[config.mk]
export PLATFORM = ihp-sg13g2
export DESIGN_NAME = pipe_stage_reg_flat
export DESIGN_NICKNAME = d
export VERILOG_FILES = /design/src/rtl/pipe_stage_reg_if.sv /design/src/rtl/pipe_stage_reg.sv /design/src/flat_wrapper.sv
export SDC_FILE = /design/constraint.sdc
export NUM_CORES = 1
export LEC_CHECK = 0
export BUFFER_PORTS_ARGS = -buffer_cell sg13g2_buf_4
export CAP_MARGIN = 10
export CORE_MARGIN = 20
export CORE_UTILIZATION = 50
export DETAILED_ROUTE_END_ITERATION = 7
export PLACE_DENSITY = 0.86
export SLEW_MARGIN = 5
export SYNTH_ARGS = -nofsm -noshare
export SYNTH_HDL_FRONTEND = slang
export SYNTH_SLANG_ARGS = --single-unit
[constraint.sdc]
create_clock -name clock -period 24.2 [get_ports clock]
set_input_delay 4.84 -clock clock [delete_from_list [all_inputs] [get_ports clock]]
set_output_delay 4.84 -clock clock [all_outputs]
set_load 0.03 [all_outputs]
[src/rtl/pipe_stage_reg_if.sv]
// -----------------------------------------------------------------------------
// pipe_stage_reg_if
// Bundles the upstream (in_*) and downstream (out_*) sides of a flow-controlled
// pipeline stage register.
//   slave  : the view of the stage itself (accepts in_*, produces out_*)
//   master : the view of the surrounding pipeline (produces in_*, consumes out_*)
// Signals:
//   in_valid / in_ready   upstream handshake
//   in_ctrl .. in_rd      payload offered by the execute side
//   out_valid / out_ready downstream handshake
//   out_ctrl .. out_rd    registered payload presented to the memory side
// -----------------------------------------------------------------------------
interface pipe_stage_reg_if #(
   parameter int DATA_W = 64,
   parameter int RD_W   = 5,
   parameter int CTRL_W = 5
);
   logic              in_valid;
   logic              in_ready;
   logic [CTRL_W-1:0] in_ctrl;
   logic [DATA_W-1:0] in_pc;
   logic [DATA_W-1:0] in_alu_result;
   logic              in_zero;
   logic [DATA_W-1:0] in_rs2_data;
   logic [RD_W-1:0]   in_rd;

   logic              out_valid;
   logic              out_ready;
   logic [CTRL_W-1:0] out_ctrl;
   logic [DATA_W-1:0] out_pc;
   logic [DATA_W-1:0] out_alu_result;
   logic              out_zero;
   logic [DATA_W-1:0] out_rs2_data;
   logic [RD_W-1:0]   out_rd;

   modport slave (
      input  in_valid, in_ctrl, in_pc, in_alu_result, in_zero, in_rs2_data, in_rd,
      input  out_ready,
      output in_ready,
      output out_valid, out_ctrl, out_pc, out_alu_result, out_zero, out_rs2_data, out_rd
   );

   modport master (
      output in_valid, in_ctrl, in_pc, in_alu_result, in_zero, in_rs2_data, in_rd,
      output out_ready,
      input  in_ready,
      input  out_valid, out_ctrl, out_pc, out_alu_result, out_zero, out_rs2_data, out_rd
   );
endinterface

[src/rtl/pipe_stage_reg.sv]
// -----------------------------------------------------------------------------
// pipe_stage_reg
// Flow-controlled pipeline stage register (EX/MEM by default). Carries the
// control bundle, PC, ALU result, zero flag, store data and rd with a valid
// bit, ready/valid back-pressure, flush, and an optional one-entry skid buffer
// that makes in_ready a flop output.
// Ports:
//   clock  rising-edge clock
//   reset  asynchronous, active-high reset
//   flush  drop every held entry and any word offered this cycle
//   bus    pipe_stage_reg_if.slave (upstream and downstream handshake + payload)
// Parameters:
//   DATA_W  width of PC, ALU result and store data
//   RD_W    destination register index width
//   CTRL_W  control width, [4:0] = {RegWrite, MemToReg, Branch, MemRead, MemWrite}
//   SKID    1 = skid buffer, registered in_ready; 0 = combinational in_ready
// -----------------------------------------------------------------------------
module pipe_stage_reg #(
   parameter int DATA_W = 64,
   parameter int RD_W   = 5,
   parameter int CTRL_W = 5,
   parameter bit SKID   = 1'b1
) (
   input logic             clock,
   input logic             reset,
   input logic             flush,
   pipe_stage_reg_if.slave bus
);

   typedef struct packed {
      logic [CTRL_W-1:0] ctrl;
      logic [DATA_W-1:0] pc;
      logic [DATA_W-1:0] alu_result;
      logic              zero;
      logic [DATA_W-1:0] rs2_data;
      logic [RD_W-1:0]   rd;
   } payload_t;

   typedef enum logic [1:0] {
      EMPTY     = 2'd0,
      FULL      = 2'd1,
      SKID_FULL = 2'd2
   } state_e;

   payload_t in_word;
   payload_t main_q, main_d;
   logic     main_valid_q, main_valid_d;
   logic     in_ready_w;

   assign in_word = '{ctrl:       bus.in_ctrl,
                      pc:         bus.in_pc,
                      alu_result: bus.in_alu_result,
                      zero:       bus.in_zero,
                      rs2_data:   bus.in_rs2_data,
                      rd:         bus.in_rd};

   // Main (output) register, shared by both build options.
   // NOTE: sequential state is updated with <= so every flop samples the
   // pre-edge values; a blocking = here would make results depend on order.
   always_ff @(posedge clock or posedge reset) begin
      if (reset) begin
         main_q       <= '0;
         main_valid_q <= 1'b0;
      end else begin
         main_q       <= main_d;
         main_valid_q <= main_valid_d;
      end
   end

   generate
      if (SKID) begin : g_skid
         state_e   state_q, state_d;
         payload_t skid_q, skid_d;
         logic     in_ready_q;
         logic     accept, drain;

         assign accept = bus.in_valid && in_ready_q;
         assign drain  = main_valid_q && bus.out_ready;

         // NOTE: every signal written here gets its hold value first, so no
         // path through the case can leave it unassigned and infer a latch.
         always_comb begin
            state_d = state_q;
            main_d  = main_q;
            skid_d  = skid_q;
            if (flush) begin
               // Flush wins over everything; data fields keep their contents.
               state_d = EMPTY;
            end else begin
               case (state_q)
                  EMPTY: begin
                     if (accept) begin
                        state_d = FULL;
                        main_d  = in_word;
                     end
                  end
                  FULL: begin
                     if (accept && drain) begin
                        main_d = in_word;
                     end else if (accept) begin
                        state_d = SKID_FULL;
                        skid_d  = in_word;
                     end else if (drain) begin
                        state_d = EMPTY;
                     end
                  end
                  SKID_FULL: begin
                     // in_ready is low here, so only the skid entry can advance.
                     if (drain) begin
                        state_d = FULL;
                        main_d  = skid_q;
                     end
                  end
                  default: state_d = EMPTY;
               endcase
            end
            main_valid_d = (state_d != EMPTY);
         end

         always_ff @(posedge clock or posedge reset) begin
            if (reset) begin
               state_q    <= EMPTY;
               skid_q     <= '0;
               in_ready_q <= 1'b1;
            end else begin
               state_q    <= state_d;
               skid_q     <= skid_d;
               // Registered copy of (next state != SKID_FULL): upstream never
               // sees a combinational path from out_ready.
               in_ready_q <= (state_d != SKID_FULL);
            end
         end

         assign in_ready_w = in_ready_q;
      end else begin : g_noskid
         logic accept, drain;

         assign in_ready_w = bus.out_ready || !main_valid_q;
         assign accept     = bus.in_valid && in_ready_w;
         assign drain      = main_valid_q && bus.out_ready;

         always_comb begin
            main_d       = main_q;
            main_valid_d = main_valid_q;
            if (flush) begin
               main_valid_d = 1'b0;
            end else if (accept) begin
               main_d       = in_word;
               main_valid_d = 1'b1;
            end else if (drain) begin
               main_valid_d = 1'b0;
            end
         end
      end
   endgenerate

   assign bus.in_ready       = in_ready_w;
   assign bus.out_valid      = main_valid_q;
   // A bubble must never write the register file or memory.
   assign bus.out_ctrl       = main_valid_q ? main_q.ctrl : '0;
   assign bus.out_pc         = main_q.pc;
   assign bus.out_alu_result = main_q.alu_result;
   assign bus.out_zero       = main_q.zero;
   assign bus.out_rs2_data   = main_q.rs2_data;
   assign bus.out_rd         = main_q.rd;

endmodule

[src/flat_wrapper.sv]
// flat-port wrapper written by rule: the top's interface ports become plain ports
module pipe_stage_reg_flat 
#(
   parameter int DATA_W = 64,
   parameter int RD_W   = 5,
   parameter int CTRL_W = 5,
   parameter bit SKID   = 1'b1
)
  (clock, reset, flush, bus_in_valid, bus_in_ctrl, bus_in_pc, bus_in_alu_result, bus_in_zero, bus_in_rs2_data, bus_in_rd, bus_out_ready, bus_in_ready, bus_out_valid, bus_out_ctrl, bus_out_pc, bus_out_alu_result, bus_out_zero, bus_out_rs2_data, bus_out_rd);
  pipe_stage_reg_if #(.DATA_W(DATA_W), .RD_W(RD_W), .CTRL_W(CTRL_W)) bus_i ();
  input logic clock;
  input logic reset;
  input logic flush;
  input wire logic [$bits(bus_i.in_valid)-1:0] bus_in_valid;
  input wire logic [$bits(bus_i.in_ctrl)-1:0] bus_in_ctrl;
  input wire logic [$bits(bus_i.in_pc)-1:0] bus_in_pc;
  input wire logic [$bits(bus_i.in_alu_result)-1:0] bus_in_alu_result;
  input wire logic [$bits(bus_i.in_zero)-1:0] bus_in_zero;
  input wire logic [$bits(bus_i.in_rs2_data)-1:0] bus_in_rs2_data;
  input wire logic [$bits(bus_i.in_rd)-1:0] bus_in_rd;
  input wire logic [$bits(bus_i.out_ready)-1:0] bus_out_ready;
  output wire logic [$bits(bus_i.in_ready)-1:0] bus_in_ready;
  output wire logic [$bits(bus_i.out_valid)-1:0] bus_out_valid;
  output wire logic [$bits(bus_i.out_ctrl)-1:0] bus_out_ctrl;
  output wire logic [$bits(bus_i.out_pc)-1:0] bus_out_pc;
  output wire logic [$bits(bus_i.out_alu_result)-1:0] bus_out_alu_result;
  output wire logic [$bits(bus_i.out_zero)-1:0] bus_out_zero;
  output wire logic [$bits(bus_i.out_rs2_data)-1:0] bus_out_rs2_data;
  output wire logic [$bits(bus_i.out_rd)-1:0] bus_out_rd;
  assign bus_i.in_valid = bus_in_valid;
  assign bus_i.in_ctrl = bus_in_ctrl;
  assign bus_i.in_pc = bus_in_pc;
  assign bus_i.in_alu_result = bus_in_alu_result;
  assign bus_i.in_zero = bus_in_zero;
  assign bus_i.in_rs2_data = bus_in_rs2_data;
  assign bus_i.in_rd = bus_in_rd;
  assign bus_i.out_ready = bus_out_ready;
  assign bus_in_ready = bus_i.in_ready;
  assign bus_out_valid = bus_i.out_valid;
  assign bus_out_ctrl = bus_i.out_ctrl;
  assign bus_out_pc = bus_i.out_pc;
  assign bus_out_alu_result = bus_i.out_alu_result;
  assign bus_out_zero = bus_i.out_zero;
  assign bus_out_rs2_data = bus_i.out_rs2_data;
  assign bus_out_rd = bus_i.out_rd;
  pipe_stage_reg #(.DATA_W(DATA_W), .RD_W(RD_W), .CTRL_W(CTRL_W), .SKID(SKID)) u_core (.clock(clock), .reset(reset), .flush(flush), .bus(bus_i));
endmodule
Word-level counts from Yosys, hierarchy flattened
Index checks and enable logic that the tools add are counted.
- bitwise operators: 2
- eq/ne operators: 6
- reductions and logical operators: 8
- mux-type cells: 12
- operator list (cell ; number):
    203-bit 2-to-1 mux ; 3
    203-bit one-hot mux with 3 select lines ; 1
    2-bit 2-to-1 mux ; 6
    2-bit by 1-bit inequality test with 1-bit output (second input constant) ; 3
    2-bit one-hot mux with 3 select lines ; 1
    5-bit 2-to-1 mux ; 1
    5-bit AND reduction ; 1
    4-bit AND reduction ; 1
    1-bit logical AND ; 3
    3-bit nonzero test ; 1
    2-bit by 1-bit == test with 1-bit output (second input constant) ; 1
    2-bit == test (second input constant) ; 1
    2-bit zero test ; 1
    2-bit inequality test (second input constant) ; 1
    1-bit NOT ; 2
    2-bit nonzero test ; 1
- output and inout bits: 205
- flip-flop bits (word level): 410
- input bits: 208

Longest topological paths before layout
- depth after elaboration: 7
- depth in mapped cells: 9
- gate-level depth less buffers: 4

Least setup slack after synthesis
No wires, ideal clock.
- path type: input port to flip-flop
- from: input port bus_out_ready
- to: register u_core.main_q, in the netlist u_core.bus.out_zero
- slack: 18.517 ns
- stages on the path: 7
- data arrival time: 5.561 ns
- path buffers: 3
- cell sequence: nand2_1 -> o21ai_1 -> and3_2 -> buf_8 -> buf_16 -> buf_16 -> mux2_1
- cells in the longest elaborated chain, start to end: 4
- elaborated cells between the ends (all ways): 5
- RTL lines (what ; RTL line ; text):
    from (decl) ; flat_wrapper.sv:21 ; input wire logic [$bits(bus_i.out_ready)-1:0] bus_out_ready;
    1-bit logical AND * ; pipe_stage_reg.sv:78 ; assign drain = main_valid_q && bus.out_ready;
    1-bit logical AND ; pipe_stage_reg.sv:98 ; if (accept && drain) begin
    2-bit by 1-bit inequality test with 1-bit output (no source line) ; -- ;
    5-bit AND reduction (no source line) * ; -- ;
    to (signal assigned) ; pipe_stage_reg.sv:65 ; main_q <= main_d;
    to (decl) ; pipe_stage_reg.sv:46 ; payload_t main_q, main_d;
Mark *: on every way between the ends. The rest lies on a longest branch, timed or not.
A chain may end at the register's enable or synchronous reset.

Worst setup path after layout
- from: input port bus_out_ready
- to: register u_core.main_q, in the netlist u_core.bus.out_rs2_data[40]
Same word-level chain as after synthesis.

==> flow_metrics.tcl <==
set metrics [dict create \
    drv_fanout 0 \
    clk_pin_slew_ns 0.03 \
    seq_area_frac_synth_pct 58.2 \
    synth_top_cell_area_share_pct 58.2 \
    areaGrowthSynthToFinish_pct 19.7 \
    cts_resized 0 \
    synth_compound_area_share_pct 0.184 \
    swShare_pct 21.6 \
    detail-route-antenna-nets 0 \
    via_per_inst 6.37 \
    p_int_w 0.00193 \
    finalHoldViolCount 0 \
    synth.avg_cell_area_um2 26.3 \
    power.density_nw_per_um2 59.7 \
    design.die.area_um2 91700 \
    crit_top_cell "buf_1" \
    synth_area_um2 34500 \
    critPathArrivalTime_ns 7.05 \
    r2r_slack_ns 21.51 \
    min_to "u_core.g_skid.skid_q[15]$_DFFE_PP0P_" \
    wl_um 65300 \
    dp_slack_ns 17.02 \
    seqPwrFrac_pct 56.1 \
    worst_slack_ns 17.38 \
    port_buffers 412 \
    hold_depth 1 \
    grt_pass1_vias 12200 \
    fin_crit_ns 6.82 \
    grt_max_degree 9 \
    required_ns 24.43 \
    yosys.area_share.simple_pct 0.473 \
    utilization_pct 61.2 \
    ioPinCount 413 \
    ys.warnings.count 1 \
    yosysMostFrequentCell "mux2_1" \
    synth_comb_area_leader "multiplexers" \
    slew_headroom_pct 72.0 \
    synth_ff_type "dfrbpq_1" \
    layout-drive-gt1-share_pct 28.6 \
    antenna_cells 0 \
    cts.htree.levels 3 \
    syn-num-nets 1521 \
    cp_cell_sequence "buf_4 -> nand2_1 -> o21ai_1 -> and3_2 -> buf_1 -> buf_1 -> buf_1 -> buf_1 -> buf_1 -> buf_1 -> buf_1 -> mux2_1" \
    finalSetupViolCount 0 \
    num_rows 68 \
    crit_type "input port to flip-flop" \
    min_path_type "flip-flop to flip-flop" \
    r2r-start "u_core.bus.out_valid$_DFF_PP0_" \
    final-seq-area_um2 20100 \
    multi_input_area_um2 11300 \
    die_h_um 303 \
    clk_latency_ns 0.35 \
    synth-seq-cells 410 \
    layout.nets 1887 \
    postCtsHoldBufs 0 \
    worstReg2RegEnd "u_core.bus.out_rs2_data[40]$_DFFE_PP0P_" \
    coreArea_um2 67500 \
    outcome "complete, no violations" \
    drv_slew 0 \
    vias 10700 \
    synth.largest_area_cell "dfrbpq_1" \
    die_w_um 303 \
    max-cap-violations 0 \
    drt_iter0_markers 390 \
    wire_per_inst_um 38.8 \
    cpPeakStageDelay_ns 0.24 \
    critPathLaunchType "input port" \
    syn_inst 1313 \
    tns_ns 0 \
    cts_tree "done" \
    synth_mux_area_share_pct 32.0 \
    postCtsSetupBuffers 0 \
    pwr-share-comb_pct 21.2 \
    max_freq_ghz 0.147 \
    gp_congestion 0.616 \
    synth_cell_types 21 \
    clock_skew_ns 0.00619 \
    start_util_pct 51.1 \
    dr.pass1.iters 4 \
    crit_path_end_kind "flip-flop" \
    synth_xor_area_share_pct 0 \
    power_leakage_nw 2070 \
    worstPathMaxFanout 8 \
    period_share_pct 28.2 \
    cts_root_buf "buf_8" \
    cts_sinks 410 \
    grt_pass1_wl_um 98300 \
    cts.path.max_buffers 3 \
    worstMarginPinSlew_ns 0.701 \
    critPathSlowestCell "and3_2" \
    vdd_drop_max_mv 0.500 \
    synth_top_cells_by_area "dfrbpq_1 (58%), mux2_1 (32%), buf_1 (4.2%), buf_16 (2.5%), buf_8 (1.6%)" \
    grt_usage_pct 9.20 \
    p_clk_share_pct 22.7 \
    min-delay-start "u_core.g_skid.skid_q[15]$_DFFE_PP0P_" \
    remaining_drc_errors 0 \
    fillers 2894 \
    synth_common_cells "mux2_1 (609), dfrbpq_1 (410), buf_1 (202)" \
    dp_hpwl_um 52100 \
    rsz0062_at_grt "no" \
    rr_worst_depth 11 \
    p_switching_w 0.000533 \
    numCtsBuffers 61 \
    taps 0 \
    grt_antenna_before_repair 0 \
    grt_overflow 0 \
]
## area by class of cell
| type | count | share of cell area (%) |
|---|---|---|
| sequential | 410 | 48.6 |
| multi-input combinational | 631 | 27.3 |
| timing repair buffer | 572 | 17.3 |
| clock buffer | 66 | 6.77 |
| inverter | 3 | 0.0395 |
## worst max-delay path by stage
stage,depth (start not counted),startpoint,slack (ns),to
after floorplan,1,reset,12.26,u_core.bus.in_ready$_DFF_PP1_
final,12,bus_out_ready,17.38,u_core.bus.out_rs2_data[40]$_DFFE_PP0P_
after detailed placement,12,bus_out_ready,17.02,u_core.bus.out_rs2_data[1]$_DFFE_PP0P_
after global routing,12,bus_out_ready,17.26,u_core.bus.out_rs2_data[40]$_DFFE_PP0P_
after CTS,12,bus_out_ready,17.40,u_core.bus.out_rs2_data[40]$_DFFE_PP0P_
after global placement,12,bus_out_ready,17.12,u_core.bus.out_rs2_data[10]$_DFFE_PP0P_
## power groups by stage
| stage | sequential (W) | clock, W | combinational, W |
|---|---|---|---|
| after floorplan | 0.00137 | 0 | 0.000383 |
| after global placement | 0.00138 | 0 | 0.000516 |
| after detailed placement | 0.00139 | 0 | 0.000527 |
| after CTS | 0.00138 | 0.000562 | 0.000531 |
| after global routing | 0.00140 | 0.000585 | 0.000556 |
| final | 0.00138 | 0.000560 | 0.000524 |
## critical path, delay by kind of cell
kind                   cells  cell delay [ns]
buffers and inverters      8             1.56
AND/OR/NAND/NOR            2             0.37
multiplexers               1             0.21
AO/OA/AOI/OAI              1             0.08
## registers in the layout, summed over array words and instances, names as in the netlist
signal,flops
u_core.bus.in_ready,1
u_core.bus.out_zero,1
u_core.bus.out_pc,64
u_core.bus.out_rs2_data,64
u_core.main_q,5
u_core.g_skid.state_q,2
u_core.bus.out_alu_result,64
u_core.bus.out_rd,5
u_core.g_skid.skid_q,203
u_core.bus.out_valid,1
## layout by cell type (no fill, tap or decap), drive strengths merged
cell type    n
nor2         1
inv          3
and4         1
nand2        3
a21o         1
a21oi        1
a221oi       1
mux2       609
o21ai        3
nand4        2
dfrbpq     410
nand2b       2
buf        638
and2         5
nand3b       1
and3         1
## cell families after synthesis
logic type             after synthesis
buffers and inverters              272
and+or+nand+nor                     16
DFF                                410
muxes                              609
AOI/OAI and AO/OA                    6
## per-layer routing
layer	vias to the layer above	routed length [um]	global-route usage, %
Metal1	5505	-	-
Metal2	5131	34000	21.8
Metal3	79	30500	15.5
Metal4	0	735	0.111
Metal5	-	0	0
## metrics by stage
step	std cells	hold WS [ns]	area, um^2	total power (W)
finish	1682	0.314	41300	0.00247
CTS	1682	0.318	41300	0.00248
detailed placement	1616	0.309	38500	0.00192
global route	1682	0.321	41300	0.00254
global placement	1616	0.308	38500	0.00190
floorplan	1313	0.297	34500	0.00175
No activity file was read; power rests on OpenSTA's default activity.
